$ cat src/rtl/ym_mix_pkg.sv
// Shared types and helpers for the ym_mix multi-channel FM output mixer.
package ym_mix_pkg;

  typedef enum logic [1:0] {
    IDLE  = 2'd0,
    ACCUM = 2'd1,
    DONE  = 2'd2
  } mix_state_e;

  localparam int SAT_W = 64;

  function automatic int unity_gain(input int gain_w);
    return 1 << (gain_w - 1);
  endfunction

  // Wide enough for CH_COUNT full-scale products, so the sum never wraps.
  function automatic int acc_width(input int in_w, input int gain_w, input int ch_count);
    return in_w + gain_w + 1 + $clog2(ch_count);
  endfunction

  function automatic logic signed [SAT_W-1:0] saturate(input logic signed [SAT_W-1:0] v,
                                                       input int out_w);
    logic signed [SAT_W-1:0] hi;
    logic signed [SAT_W-1:0] lo;
    hi = (64'sd1 <<< (out_w - 1)) - 64'sd1;
    lo = -hi - 64'sd1;
    if (v > hi) return hi;
    if (v < lo) return lo;
    return v;
  endfunction

endpackage

$ cat src/rtl/ym_mix_pdm.sv
// First-order delta-sigma modulator for one output side; the module only
// exists when YM_MIX_PDM_EN is defined, matching its single use in the top.
`ifdef YM_MIX_PDM_EN
module ym_mix_pdm #(
  parameter int W = 16
) (
  input  logic         clk,
  input  logic         rst_n,
  input  logic [W-1:0] din,
  output logic         pdm
);

  logic [W:0] acc_q, acc_d;

  // The carry out of the W-bit phase accumulator is the output bit.
  always_comb acc_d = {1'b0, acc_q[W-1:0]} + {1'b0, din};

  always_ff @(posedge clk or negedge rst_n) begin
    if (!rst_n) acc_q <= '0;
    else        acc_q <= acc_d;
  end

  assign pdm = acc_q[W];

endmodule
`endif

$ cat src/rtl/ym_mix_engine.sv
// Sequential stereo mixer: one channel per clock, per-channel gain and mute,
// saturated output with sticky flags. Optional PDM outputs via YM_MIX_PDM_EN.
module ym_mix_engine
  import ym_mix_pkg::*;
#(
  parameter int CH_COUNT = 4,
  parameter int IN_W     = 16,
  parameter int OUT_W    = 16,
  parameter int GAIN_W   = 8
) (
  input  logic                       clk,
  input  logic                       rst_n,
  input  logic                       sample_stb,
  input  logic [CH_COUNT*IN_W-1:0]   in_left,
  input  logic [CH_COUNT*IN_W-1:0]   in_right,
  input  logic [CH_COUNT-1:0]        mute,
  input  logic                       gain_we,
  input  logic [4:0]                 gain_addr,
  input  logic [GAIN_W-1:0]          gain_din,
  input  logic                       clip_clr,
  output logic signed [OUT_W-1:0]    out_left,
  output logic signed [OUT_W-1:0]    out_right,
  output logic                       out_valid,
  output logic                       busy,
  output logic                       clip_l,
  output logic                       clip_r,
  output logic                       overrun,
  output logic                       pdm_left,
  output logic                       pdm_right
);

  localparam int ACC_W  = acc_width(IN_W, GAIN_W, CH_COUNT);
  localparam int PROD_W = IN_W + GAIN_W + 1;
  localparam int IDX_W  = (CH_COUNT > 1) ? $clog2(CH_COUNT) : 1;
  localparam logic [IDX_W-1:0]  LAST_IDX = IDX_W'(CH_COUNT - 1);
  localparam logic [GAIN_W-1:0] UNITY    = GAIN_W'(unity_gain(GAIN_W));

  mix_state_e                  state_q, state_d;
  logic [IDX_W-1:0]            idx_q, idx_d;
  logic signed [ACC_W-1:0]     acc_l_q, acc_l_d, acc_r_q, acc_r_d;
  logic [CH_COUNT*GAIN_W-1:0]  gain_q, gain_d, snap_gain_q, snap_gain_d;
  logic [CH_COUNT*IN_W-1:0]    snap_l_q, snap_l_d, snap_r_q, snap_r_d;
  logic [CH_COUNT-1:0]         snap_mute_q, snap_mute_d;
  logic signed [OUT_W-1:0]     out_l_q, out_l_d, out_r_q, out_r_d;
  logic                        valid_q, valid_d;
  logic                        clip_l_q, clip_l_d, clip_r_q, clip_r_d;
  logic                        overrun_q, overrun_d;

  logic signed [IN_W-1:0]      cur_l, cur_r;
  logic [GAIN_W-1:0]           cur_gain;
  logic signed [PROD_W-1:0]    gain_ext, prod_l, prod_r;
  logic signed [ACC_W-1:0]     shift_l, shift_r;
  logic signed [SAT_W-1:0]     sat_l, sat_r;
  logic                        sat_hit_l, sat_hit_r;

  // Datapath: signed sample times zero-extended gain, then the DONE-stage scaling.
  always_comb begin
    cur_l    = snap_l_q[idx_q*IN_W +: IN_W];
    cur_r    = snap_r_q[idx_q*IN_W +: IN_W];
    cur_gain = snap_gain_q[idx_q*GAIN_W +: GAIN_W];
    gain_ext = PROD_W'({1'b0, cur_gain});
    if (snap_mute_q[idx_q]) begin
      prod_l = '0;
      prod_r = '0;
    end else begin
      prod_l = PROD_W'(cur_l) * gain_ext;
      prod_r = PROD_W'(cur_r) * gain_ext;
    end
    shift_l   = acc_l_q >>> (GAIN_W - 1);
    shift_r   = acc_r_q >>> (GAIN_W - 1);
    sat_l     = saturate(SAT_W'(shift_l), OUT_W);
    sat_r     = saturate(SAT_W'(shift_r), OUT_W);
    sat_hit_l = (sat_l != SAT_W'(shift_l));
    sat_hit_r = (sat_r != SAT_W'(shift_r));
  end

  always_comb begin
    // NOTE: every _d gets a hold/default value first so no path leaves it unassigned, which would infer a latch.
    state_d     = state_q;
    idx_d       = idx_q;
    acc_l_d     = acc_l_q;
    acc_r_d     = acc_r_q;
    snap_l_d    = snap_l_q;
    snap_r_d    = snap_r_q;
    snap_mute_d = snap_mute_q;
    snap_gain_d = snap_gain_q;
    out_l_d     = out_l_q;
    out_r_d     = out_r_q;
    valid_d     = 1'b0;
    clip_l_d    = clip_clr ? 1'b0 : clip_l_q;
    clip_r_d    = clip_clr ? 1'b0 : clip_r_q;
    overrun_d   = clip_clr ? 1'b0 : overrun_q;

    gain_d = gain_q;
    if (gain_we && (gain_addr < 5'(CH_COUNT)))
      gain_d[gain_addr*GAIN_W +: GAIN_W] = gain_din;

    unique case (state_q)
      IDLE: begin
        if (sample_stb) begin
          snap_l_d    = in_left;
          snap_r_d    = in_right;
          snap_mute_d = mute;
          snap_gain_d = gain_q;
          acc_l_d     = '0;
          acc_r_d     = '0;
          idx_d       = '0;
          state_d     = ACCUM;
        end
      end
      ACCUM: begin
        acc_l_d = acc_l_q + ACC_W'(prod_l);
        acc_r_d = acc_r_q + ACC_W'(prod_r);
        if (idx_q == LAST_IDX) state_d = DONE;
        else                   idx_d   = idx_q + IDX_W'(1);
        if (sample_stb) overrun_d = 1'b1;
      end
      DONE: begin
        out_l_d = sat_l[OUT_W-1:0];
        out_r_d = sat_r[OUT_W-1:0];
        valid_d = 1'b1;
        if (sat_hit_l)  clip_l_d  = 1'b1;
        if (sat_hit_r)  clip_r_d  = 1'b1;
        if (sample_stb) overrun_d = 1'b1;
        state_d = IDLE;
      end
      default: state_d = IDLE;
    endcase
  end

  always_ff @(posedge clk or negedge rst_n) begin
    if (!rst_n) begin
      // NOTE: state registers update with <= so every flop samples pre-edge values together.
      state_q   <= IDLE;
      idx_q     <= '0;
      acc_l_q   <= '0;
      acc_r_q   <= '0;
      gain_q    <= {CH_COUNT{UNITY}};
      out_l_q   <= '0;
      out_r_q   <= '0;
      valid_q   <= 1'b0;
      clip_l_q  <= 1'b0;
      clip_r_q  <= 1'b0;
      overrun_q <= 1'b0;
    end else begin
      state_q   <= state_d;
      idx_q     <= idx_d;
      acc_l_q   <= acc_l_d;
      acc_r_q   <= acc_r_d;
      gain_q    <= gain_d;
      out_l_q   <= out_l_d;
      out_r_q   <= out_r_d;
      valid_q   <= valid_d;
      clip_l_q  <= clip_l_d;
      clip_r_q  <= clip_r_d;
      overrun_q <= overrun_d;
    end
  end

  // NOTE: snapshot storage has no reset; it is always loaded on sample_stb before ACCUM reads it.
  always_ff @(posedge clk) begin
    snap_l_q    <= snap_l_d;
    snap_r_q    <= snap_r_d;
    snap_mute_q <= snap_mute_d;
    snap_gain_q <= snap_gain_d;
  end

  assign out_left  = out_l_q;
  assign out_right = out_r_q;
  assign out_valid = valid_q;
  assign busy      = (state_q != IDLE);
  assign clip_l    = clip_l_q;
  assign clip_r    = clip_r_q;
  assign overrun   = overrun_q;

`ifdef YM_MIX_PDM_EN
  // Offset-binary input: flipping the MSB maps -2^(OUT_W-1) to 0.
  ym_mix_pdm #(.W(OUT_W)) u_pdm_left (
    .clk   (clk),
    .rst_n (rst_n),
    .din   ({~out_l_q[OUT_W-1], out_l_q[OUT_W-2:0]}),
    .pdm   (pdm_left)
  );

  ym_mix_pdm #(.W(OUT_W)) u_pdm_right (
    .clk   (clk),
    .rst_n (rst_n),
    .din   ({~out_r_q[OUT_W-1], out_r_q[OUT_W-2:0]}),
    .pdm   (pdm_right)
  );
`else
  assign pdm_left  = 1'b0;
  assign pdm_right = 1'b0;
`endif

endmodule

$ cat config.mk
export PLATFORM = asap7
export DESIGN_NAME = ym_mix_engine
export DESIGN_NICKNAME = d
export VERILOG_FILES = /design/src/rtl/ym_mix_pkg.sv /design/src/rtl/ym_mix_pdm.sv /design/src/rtl/ym_mix_engine.sv
export SDC_FILE = /design/constraint.sdc
export NUM_CORES = 1
export LEC_CHECK = 0
export BUFFER_PORTS_ARGS = -buffer_cell BUFx2_ASAP7_75t_R
export CORE_MARGIN = 1.2
export CORE_UTILIZATION = 62
export CORNER = TC
export CTS_BUF_LIST = BUFx4_ASAP7_75t_R BUFx8_ASAP7_75t_R BUFx16f_ASAP7_75t_R
export DETAILED_ROUTE_END_ITERATION = 10
export PLACE_DENSITY = 0.83
export SETUP_SLACK_MARGIN = 30.0
export SYNTH_ARGS = -nofsm -noshare
export SYNTH_HDL_FRONTEND = slang
export SYNTH_SLANG_ARGS = --single-unit
export TNS_END_PERCENT = 100
$ cat constraint.sdc
# times in ps, capacitances in fF
create_clock -name clk -period 2110 [get_ports clk]
set_clock_uncertainty 15 [all_clocks]
set_input_delay 105.5 -clock clk [delete_from_list [all_inputs] [get_ports clk]]
set_output_delay 105.5 -clock clk [all_outputs]
set_load 2 [all_outputs]
After elaboration in Yosys (flattened, before gate mapping). Index checks and enable logic that the tools add are counted.

Register bits: 290. Bits of input ports: 150. Output and inout port bits: 39. Logic and storage cells: 87.

$add $sub $neg: 4. Multiply operators: 2. Magnitude comparators: 6. Equality and inequality tests: 8. Shift-type cells: 5. Muxes and demuxes: 38. Reductions and logical operators: 9.

Operators by type and width (number): $mux 64 (8); $ne 64x20->1 (2); $shiftx 64x7->16 (2); $pmux 27 s2 (2); $add 27x25->27 (2); $mul 16x9->25 (2); $mux 25 (2); $gt 20x16->1 const B (2); $lt 20x16->1 const B (2); $neg 8->34 (1); $shift 8x34->32 const A (1); $shiftx 8x34->32 (1); $bwmux 32 (1); $shiftx 32x6->8 (1); $mux 27 (1); $mux 1 (17); $mux 2 (4); $pmux 2 s2 (2); $ne 2x2->1 const B (3); $reduce_and 2->1 (3); $lt 5x3->1 const B (1); $eq 2x2->1 const B (2); $reduce_bool 2->1 (2); $lt 2x3->1 const B (1); 7 further kinds (7).

Logic depth before layout (Yosys ltp). Gate-level depths: netlist of the first run.

Depth in word-level cells: 8. Mapped depth: 37.

Least setup slack after synthesis of the first run. No wires, ideal clock.

Path kind: register -> register. Start: reg idx_q[1]. End: reg acc_l_q[25]. Library setup time: 22.8 ps. Data arrival time: 1204.8 ps. Setup slack: 867.4 ps. Stages on the path, launching flop included: 36. Path buffers: 7. Period minus slack after synthesis: 1242.6 ps. Cell sequence: DFFASRHQNx1 BUFx12f BUFx3 BUFx2 BUFx2 BUFx2 BUFx2 OA211x2 AO21x1 BUFx2 AND2x2 FAx1 INVx1 FAx1 INVx1 FAx1 OR5x1 FAx1 INVx1 OA21x2 AO221x1 OA21x2 AO221x1 AO221x1 AND5x1 OR3x1 OR2x2 MAJx2 XNOR2x2 NAND2x1 XNOR2x2 OR2x2 OA21x2 XOR2x2 OA211x2 AOI21x1.

Cells in the longest elaborated chain, start to end: 5. Elaborated cells between the ends (all ways): 8. Those cells by class: 1 x add/sub; 1 x mul; 2 x shift; 4 x mux.

Ends and longest elaborated chain: from (decl) (line ym_mix_engine.sv:39) `logic [IDX_W-1:0] idx_q, idx_d;`; from (signal assigned) (line ym_mix_engine.sv:147) `idx_q <= idx_d;`; $shiftx 64x7->16, or another cell as far along (line ym_mix_engine.sv:58) `cur_l = snap_l_q[idx_q*IN_W +: IN_W];`; $mul 16x9->25 / $mux 1 (equally long branches) (line ym_mix_engine.sv:66, ym_mix_engine.sv:62); $mux 25 (*) (line ym_mix_engine.sv:62) `if (snap_mute_q[idx_q]) begin`; $add 27x25->27 (*) (line ym_mix_engine.sv:112) `acc_l_d = acc_l_q + ACC_W'(prod_l);`; $pmux 27 s2 (*) (line ym_mix_engine.sv:98) `unique case (state_q)`; to (signal assigned) (line ym_mix_engine.sv:148) `acc_l_q <= acc_l_d;`; to (decl) (line ym_mix_engine.sv:40) `logic signed [ACC_W-1:0] acc_l_q, acc_l_d, acc_r_q, acc_r_d;`.

Mark *: on every way between the ends. The rest lies on a longest branch, timed or not. The select of a mux whose other input is x is not followed. A chain may end at the register's enable or synchronous reset.

Worst setup path after layout of the first run. Ends and elaborated chain as after synthesis.

==> results of run 1 <==
[sequential cells by signal, summed over array words and instances, names as in the netlist]
name / flops
snap_gain_q: 32
overrun: 1
clip_r: 1
snap_r_q: 64
out_valid: 1
acc_r_q: 27
idx_q: 2
clip_l: 1
snap_mute_q: 4
out_left: 16
out_right: 16
gain_q: 32
state_q: 2
snap_l_q: 64
acc_l_q: 27
[area by class of cell]
cell class / count / area (um^2)
clock buffers: 22 / 5.89
clock inverters: 10 / 1.98
fillers: 2939 / 206
inverters: 414 / 18.2
multi-input cells: 2136 / 252
flip-flops and latches: 290 / 95.6
well taps: 182 / 5.31
tie cells: 128 / 5.60
repair buffers: 205 / 15.7
[stage by stage]
stage,utilization,instance area [um^2]
4_1_cts,0.659,400
2_1_floorplan,-,386
3_3_place_gp,0.646,392
6_report,0.660,400
5_1_grt,0.660,400
3_5_place_dp,0.646,392
[metal layers]
layer  vias to the layer above  track usage
M1                        9650            -
M2                       14554        0.292
M3                        1915        0.268
M4                         171       0.0295
M5                           6       0.0188
M6                           0            0
M7                           -            0
[kinds of logic (layout without fill, tap and decap cells)]
group | Yosys count | in the layout
other | 2 | 128
XOR/XNOR | 202 | 202
AND/OR/NAND/NOR | 965 | 965
AO/OA/AOI/OAI | 710 | 710
adder cells (fa/ha/maj) | 259 | 259
flip-flops | 290 | 290
buffers and inverters | 602 | 651
[worst max-delay path, delay by kind of cell (launching register included)]
family	cells	cell delay, ps
AOI/OAI and AO/OA	10	313
xor gates and xnor gates	3	126
adders and majority gates	6	413
buffers and inverters	3	118
DFF	1	101
and+or+nand+nor	6	180
[placed cells by master, fill, tap and decap left out, types with 126 or more instances in the layout]
cell type	Yosys	routed
BUFx2	174	185
NAND2x1	230	230
DFFHQNx1	164	164
INVx1	412	412
FAx1	188	188
AND2x2	303	303
NOR2x1	146	146
AO21x1	290	290
TIEHIx1	1	126
DFFASRHQNx1	126	126
[path summary, 6_finish.rpt]
kind / slack (ps) / start / depth (start not counted) / to
min: 14 / in_right[26] / 2 / snap_r_q[26]$_DFFE_PP_
min reg2reg: 37 / snap_gain_q[12]$_DFFE_PP_ / 1 / snap_gain_q[12]$_DFFE_PP_
max in group asynchronous: 1834 / rst_n / 2 / gain_q[31]$_DFFE_PN1P_
max: 740 / idx_q[1]$_DFFE_PN0P_ / 28 / acc_l_q[25]$_DFFE_PN0P_
min in group asynchronous: 27 / rst_n / 1 / out_right[8]$_DFFE_PN0P_
max reg2reg: 740 / idx_q[1]$_DFFE_PN0P_ / 28 / acc_l_q[25]$_DFFE_PN0P_
==> flow_summary.json, run 1 <==
{
  "yosysWarnings": 1,
  "outcome": "finished clean",
  "hold_ws_ps": 13.7,
  "critical_path_class": "flip-flop to flip-flop",
  "min_period_over_period": 0.649,
  "yosysSeqAreaShare": 0.251,
  "grt_max_degree": 137,
  "routed_via_density": 7.76,
  "clk_latency_ps": 98,
  "netlist.area_leader.share": 0.126,
  "synthAdderAreaFrac": 0.125,
  "drt_pre_antenna_iters": 4,
  "setup_viol": 0,
  "m2Wirelength_um": 2600,
  "cpMaxStageDelayCell": "FAx1",
  "final_cells": 3387,
  "numClockSinks": 290,
  "max_freq_mhz": 730,
  "wl_per_cell_um": 2.29,
  "dieArea_um2": 738,
  "cts_setup_buffers": 0,
  "final-max-slew-violation-count": 0,
  "wl_m4_um": 981,
  "max_stage_delay_ps": 138,
  "yosysMostFrequentCell": "INVx1",
  "synth_area_leaders": "DFFHQNx1 (13%), DFFASRHQNx1 (13%), FAx1 (10%)",
  "yosys_most_used_dff": "DFFHQNx1",
  "diodes": 0,
  "cp-end-kind": "flip-flop",
  "synthDistinctLibCells": 51,
  "setup_tns_ps": 0,
  "drive_above_1_share": 0.345,
  "syn_area_um2": 380,
  "htreeDepth": 1,
  "synth_area_per_cell_um2": 0.126,
  "maxUsedRoutingLayer": "M6",
  "dp_hpwl_um": 6040,
  "timing.slew.headroom": 0.0877,
  "drt_iter0_drc": 652,
  "synth_comb_area_leader": "simple AND/OR/NAND/NOR gates",
  "synth.top_cells.by_count": "INVx1 (412), AND2x2 (303), AO21x1 (290)",
  "synth-xor-area-share": 0.0854,
  "die_x_um": 27.2,
  "dp.cells": 3354,
  "yosysTopAreaCell": "DFFHQNx1",
  "m3WireLength_um": 3970,
  "vias": 26296,
  "ant_nets": 0,
  "critPathRequiredTime_ps": 2164,
  "cp.arrival_ps": 1424,
  "cts_buffers": 18,
  "port_buffers": 186,
  "num_rows": 91,
  "drt_wl_total_um": 7760,
  "fin_nets": 3531,
  "ys_ff_latch": 290,
  "ios": 189,
  "grt_pass1_wl_um": 12400,
  "gp_congestion": 0.617,
  "timing.final.ws_setup_ps": 740,
  "synthSimpleGateAreaFrac": 0.230,
  "root_buffer": "BUFx8",
  "cts_buffer_depth": 3,
  "initial_core_util": 0.627,
  "path_max_fanout": 86,
  "die_h_um": 27.2,
  "hold_viol_final": 0,
  "synthArstFlopShare": 0.434,
  "hold_buffers": 0,
  "crit_top_cell": "FAx1",
  "netlist_instances": 3030,
  "postCtsResizedCells": 0,
  "drc_errors": 0,
  "cts_tree": "done",
  "grt_pass1_vias": 24602,
  "synth-compound-area-share": 0.221,
  "crit_path_start_kind": "flip-flop",
  "cts.clk_slew.worst_paths_ps": 23,
  "track_usage": 0.125,
  "fin_crit_ps": 1370,
  "holdCritPathClass": "input pin to flip-flop",
  "pre_cts_ws_ps": 772,
  "core_um2": 606,
  "worst_slew_pin_slew_ps": 292,
  "drv_cap": 0,
  "grt_setup_unrepaired": "no",
  "syn2layout_area_growth_pct": 5.14,
  "gr-total-overflow": 0
}
Power of run 1 is not shown: default switching activity piles up to over one toggle a cycle in this logic, so the estimate is an artifact.
==> run 2: changes to the inputs <==
- clock period: 2110 -> 1320 ps (I/O delays scaled with it)
==> run 2 against run 1 <==
Net effect:
- the flow now finishes with violations (max-slew violations)
- die area unchanged
- final cell count rose by 7.4%
- critical path depth is 1 higher
- wire length up 8.5%
- first-iteration DRC count grew 2.8%
- fmax is 9.1% higher
- worst hold slack got worse by 9.1 ps
- flip-flop and latch count is the same
- non-clock buffer count up 252
- via count up 6.1%
- clock-buffer cell count decreased by 1
- largest cell class unchanged
==> flow_summary.json, run 2 (same netlist as run 1, synthesis figures left out) <==
{
  "worst_slew_pin_slew_ps": 323,
  "setup_tns_ps": 0,
  "path_max_fanout": 52,
  "drt_wl_total_um": 8420,
  "holdCritPathClass": "input pin to async pin",
  "stdcell_area_um2": 418,
  "cp.arrival_ps": 1308,
  "hold_ws_ps": 4.50,
  "fin_nets": 3782,
  "crit_path_start_kind": "flip-flop",
  "violations": "max-slew violations",
  "dp.cells": 3373,
  "vias": 27911,
  "grt_pass1_wl_um": 13200,
  "dieArea_um2": 738,
  "fin_crit_ps": 1256,
  "cts_buffers": 17,
  "final_cells": 3637,
  "wl_m4_um": 946,
  "setup_viol": 0,
  "clk_latency_ps": 96,
  "max_stage_delay_ps": 85,
  "ant_nets": 0,
  "gr-total-overflow": 0,
  "cpMaxStageDelayCell": "FAx1",
  "hold_viol_final": 0,
  "core_um2": 606,
  "drv_cap": 0,
  "final-max-slew-violation-count": 20,
  "outcome": "complete, but fails checks",
  "routed_via_density": 7.67,
  "maxUsedRoutingLayer": "M6",
  "num_rows": 91,
  "diodes": 0,
  "min_period_over_period": 0.952,
  "wl_per_cell_um": 2.31,
  "port_buffers": 186,
  "gp_congestion": 0.608,
  "grt_pass1_vias": 26284,
  "track_usage": 0.134,
  "m3WireLength_um": 4430,
  "htreeDepth": 1,
  "drive_above_1_share": 0.392,
  "cts_tree": "done",
  "drc_errors": 0,
  "grt_setup_unrepaired": "no",
  "die_x_um": 27.2,
  "cts_buffer_depth": 3,
  "timing.slew.headroom": -0.00810,
  "ios": 189,
  "die_h_um": 27.2,
  "root_buffer": "BUFx8",
  "postCtsResizedCells": 0,
  "final_common_cell": "BUFx2",
  "critical_path_class": "flip-flop to flip-flop",
  "drt_iter0_drc": 670,
  "max_freq_mhz": 796,
  "numClockSinks": 290,
  "final_cell_mix": "BUFx2 (415), INVx1 (413), AND2x2 (303), AO21x1 (290), NAND2x1 (230)",
  "cts.clk_slew.worst_paths_ps": 18,
  "syn2layout_area_growth_pct": 9.80,
  "crit_top_cell": "FAx1",
  "m2Wirelength_um": 2820,
  "initial_core_util": 0.627,
  "reg_top3": "snap_l_q (64), snap_r_q (64)",
  "critPathRequiredTime_ps": 1372,
  "grt_max_degree": 205,
  "dp_hpwl_um": 6270,
  "cp-end-kind": "flip-flop",
  "drt_pre_antenna_iters": 5,
  "dpl_cell_area_um2": 394
}
[run 2: final timing paths]
path                                                  end  slack [ps]  cells past startpoint                 startpoint
worst max-delay path              acc_l_q[25]$_DFFE_PN0P_          64                     29       idx_q[0]$_DFFE_PN0P_
worst min-delay path             out_right[8]$_DFFE_PN0P_           5                      2                      rst_n
worst max register to register    acc_l_q[25]$_DFFE_PN0P_          64                     29       idx_q[0]$_DFFE_PN0P_
worst min register to register  snap_gain_q[11]$_DFFE_PP_          37                      1  snap_gain_q[11]$_DFFE_PP_
max in group asynchronous           gain_q[7]$_DFFE_PN1P_        1067                      3                      rst_n
min in group clk                    snap_r_q[2]$_DFFE_PP_          10                      4                in_right[2]
[run 2: what timing repair did]
item / 4_1_cts / 5_1_grt
hold buffers: 230 / 0
endpoints found under the hold margin: 194 / 0
setup endpoints to repair: 0 / 10
setup buffers: 0 / 3
[run 2: area by class of cell]
| class | count | area [um^2] |
|---|---|---|
| Timing Repair Buffer | 457 | 35.0 |
| Tap cell | 182 | 5.31 |
| Clock inverter | 9 | 0.758 |
| Sequential cell | 290 | 95.6 |
| Clock buffer | 21 | 5.50 |
| Inverter | 414 | 18.2 |
| Multi-Input combinational cell | 2136 | 252 |
| Fill cell | 2806 | 189 |
| Tie cell | 128 | 5.60 |
[run 2: worst max-delay path, delay by kind of cell, from the launching register on]
| kind | cells | cell delay, ps |
|---|---|---|
| AOI/OAI and AO/OA | 9 | 308 |
| xor gates and xnor gates | 3 | 105 |
| adders and majority gates | 5 | 275 |
| buffers and inverters | 4 | 141 |
| DFF | 1 | 63 |
| and+or+nand+nor | 8 | 293 |
[run 2: layer usage]
| layer | global-route usage | vias to the layer above |
|---|---|---|
| M1 | - | 10157 |
| M2 | 0.305 | 15568 |
| M3 | 0.295 | 2013 |
| M4 | 0.0282 | 171 |
| M5 | 0.0215 | 2 |
| M6 | 0 | 0 |
| M7 | 0 | - |
[run 2: metrics by stage]
stage	setup slack [ps]	utilization
floorplan	77.4	-
global placement	70.1	0.650
detailed placement	51.1	0.650
CTS	35.9	0.688
global route	30.3	0.689
finish	63.8	0.689
Power of run 2 is left out for the same reason.
==> run 3: changes to the inputs <==
- CORE_MARGIN: 1.2 -> not set
==> run 3 against run 2 <==
Net effect:
- the run now ends clean
- utilization decreased by 0.14 points
- global-route usage is 0.54 points higher
- flip-flop and latch count stayed put
- wire length shrank 1.8%
- sequential share of layout area about the same
- final cell count decreased by 0.19%
- worst hold slack lost 2.8 ps
- register-to-register slack better by 7 ps
- final area about the same
- non-clock buffer count shrank 8
- clock-buffer cell count decreased by 1
- critical path type unchanged
==> flow_summary.json, run 3 (same netlist as run 1, synthesis figures left out) <==
{
  "outcome": "finished clean",
  "drt_iter0_drc": 735,
  "vias": 27756,
  "cts.clk_slew.worst_paths_ps": 18,
  "cp.arrival_ps": 1300,
  "root_buffer": "BUFx8",
  "dp_hpwl_um": 6070,
  "ant_nets": 0,
  "grt_max_degree": 113,
  "min_period_over_period": 0.946,
  "ios": 189,
  "die_h_um": 26.8,
  "routed_via_density": 7.65,
  "gr-total-overflow": 0,
  "timing.slew.headroom": 0.199,
  "crit_path_start_kind": "flip-flop",
  "fin_nets": 3775,
  "dp.cells": 3366,
  "dieArea_um2": 717,
  "final-max-slew-violation-count": 0,
  "hold_viol_final": 0,
  "grt_setup_unrepaired": "no",
  "wl_per_cell_um": 2.28,
  "drt_wl_total_um": 8270,
  "setup_tns_ps": 0,
  "final_common_cell": "BUFx2",
  "grt_pass1_vias": 26107,
  "critical_path_class": "flip-flop to flip-flop",
  "fin_crit_ps": 1249,
  "cts_buffers": 18,
  "crit_top_cell": "XOR2x2",
  "syn2layout_area_growth_pct": 9.81,
  "cts_tree": "done",
  "drc_errors": 0,
  "max_freq_mhz": 801,
  "core_um2": 608,
  "diodes": 0,
  "track_usage": 0.140,
  "htreeDepth": 1,
  "cts_buffer_depth": 3,
  "cp-end-kind": "flip-flop",
  "cpMaxStageDelayCell": "FAx1",
  "final_cell_mix": "BUFx2 (415), INVx1 (412), AND2x2 (303), AO21x1 (290), NAND2x1 (230)",
  "path_max_fanout": 52,
  "critPathRequiredTime_ps": 1371,
  "gp_congestion": 0.625,
  "grt_pass1_wl_um": 13200,
  "initial_core_util": 0.626,
  "fillers": 2750,
  "clk_latency_ps": 98,
  "final_cells": 3630,
  "die_x_um": 26.8,
  "drt_pre_antenna_iters": 4,
  "setup_viol": 0,
  "holdCritPathClass": "input pin to async pin",
  "num_rows": 91,
  "drv_cap": 0,
  "postCtsResizedCells": 0,
  "port_buffers": 186,
  "reg_top3": "snap_l_q (64), snap_r_q (64)",
  "numClockSinks": 290,
  "worst_slew_pin_slew_ps": 256,
  "max_stage_delay_ps": 136,
  "drive_above_1_share": 0.392,
  "cp-startpoint": "idx_q[0]$_DFFE_PN0P_",
  "crit-reg2reg-launch": "idx_q[0]$_DFFE_PN0P_"
}
[run 3: per-layer routing]
| metal | GRT usage | vias to the layer above | wire, um |
|---|---|---|---|
| M4 | 0.0327 | 199 | 997 |
| M3 | 0.301 | 2100 | 4280 |
| M1 | - | 10137 | - |
| M5 | 0.0230 | 8 | 217 |
| M7 | 0 | - | 0 |
| M2 | 0.320 | 15312 | 2770 |
| M6 | 0 | 0 | 5 |
[run 3: final timing paths]
path,endpoint,slack (ps),cells past startpoint
setup / recovery,acc_l_q[25]$_DFFE_PN0P_,71,28
hold / removal,out_left[7]$_DFFE_PN0P_,2,2
setup reg to reg,acc_l_q[25]$_DFFE_PN0P_,71,28
hold reg to reg,snap_gain_q[12]$_DFFE_PP_,39,1
max in group asynchronous,gain_q[23]$_DFFE_PN1P_,1107,3
min in group clk,snap_l_q[59]$_DFFE_PP_,7,4
[run 3: area by class of cell]
cell class	count	area [um^2]	area share
clock buffer	20	5.54	0.0133
clock inverter	11	1.94	0.00464
inverter	414	18.2	0.0436
multi-input combinational	2136	252	0.603
sequential	290	95.6	0.229
tap	182	5.31	0.0127
tie	128	5.60	0.0134
timing repair buffer	449	33.8	0.0810
[run 3: worst max-delay path: cells and delay by family (launching register included)]
| family | cells | cell delay, ps |
|---|---|---|
| buffers and inverters | 3 | 129 |
| XOR/XNOR | 7 | 277 |
| AO/OA/AOI/OAI | 9 | 274 |
| adder cells (fa/ha/maj) | 4 | 252 |
| AND/OR/NAND/NOR | 5 | 184 |
| flip-flops | 1 | 66 |
[run 3: metrics by stage]
step	worst slack, ps	utilization	area [um^2]	hold WS (ps)
3_5_place_dp	52.1	0.647	393	39.0
5_1_grt	38.7	0.687	418	2.97
6_report	71.2	0.687	418	1.71
3_3_place_gp	74.9	0.647	393	38.8
4_1_cts	44.6	0.687	417	2.18
2_1_floorplan	77.4	-	386	24.3
[run 3: repair_timing]
action / 4_1_cts / 5_1_grt
setup endpoints to repair: 0 / 2
hold buffers: 230 / 0
endpoints found under the hold margin: 210 / 0
setup buffers: 0 / 3
Power of run 3 is left out for the same reason.
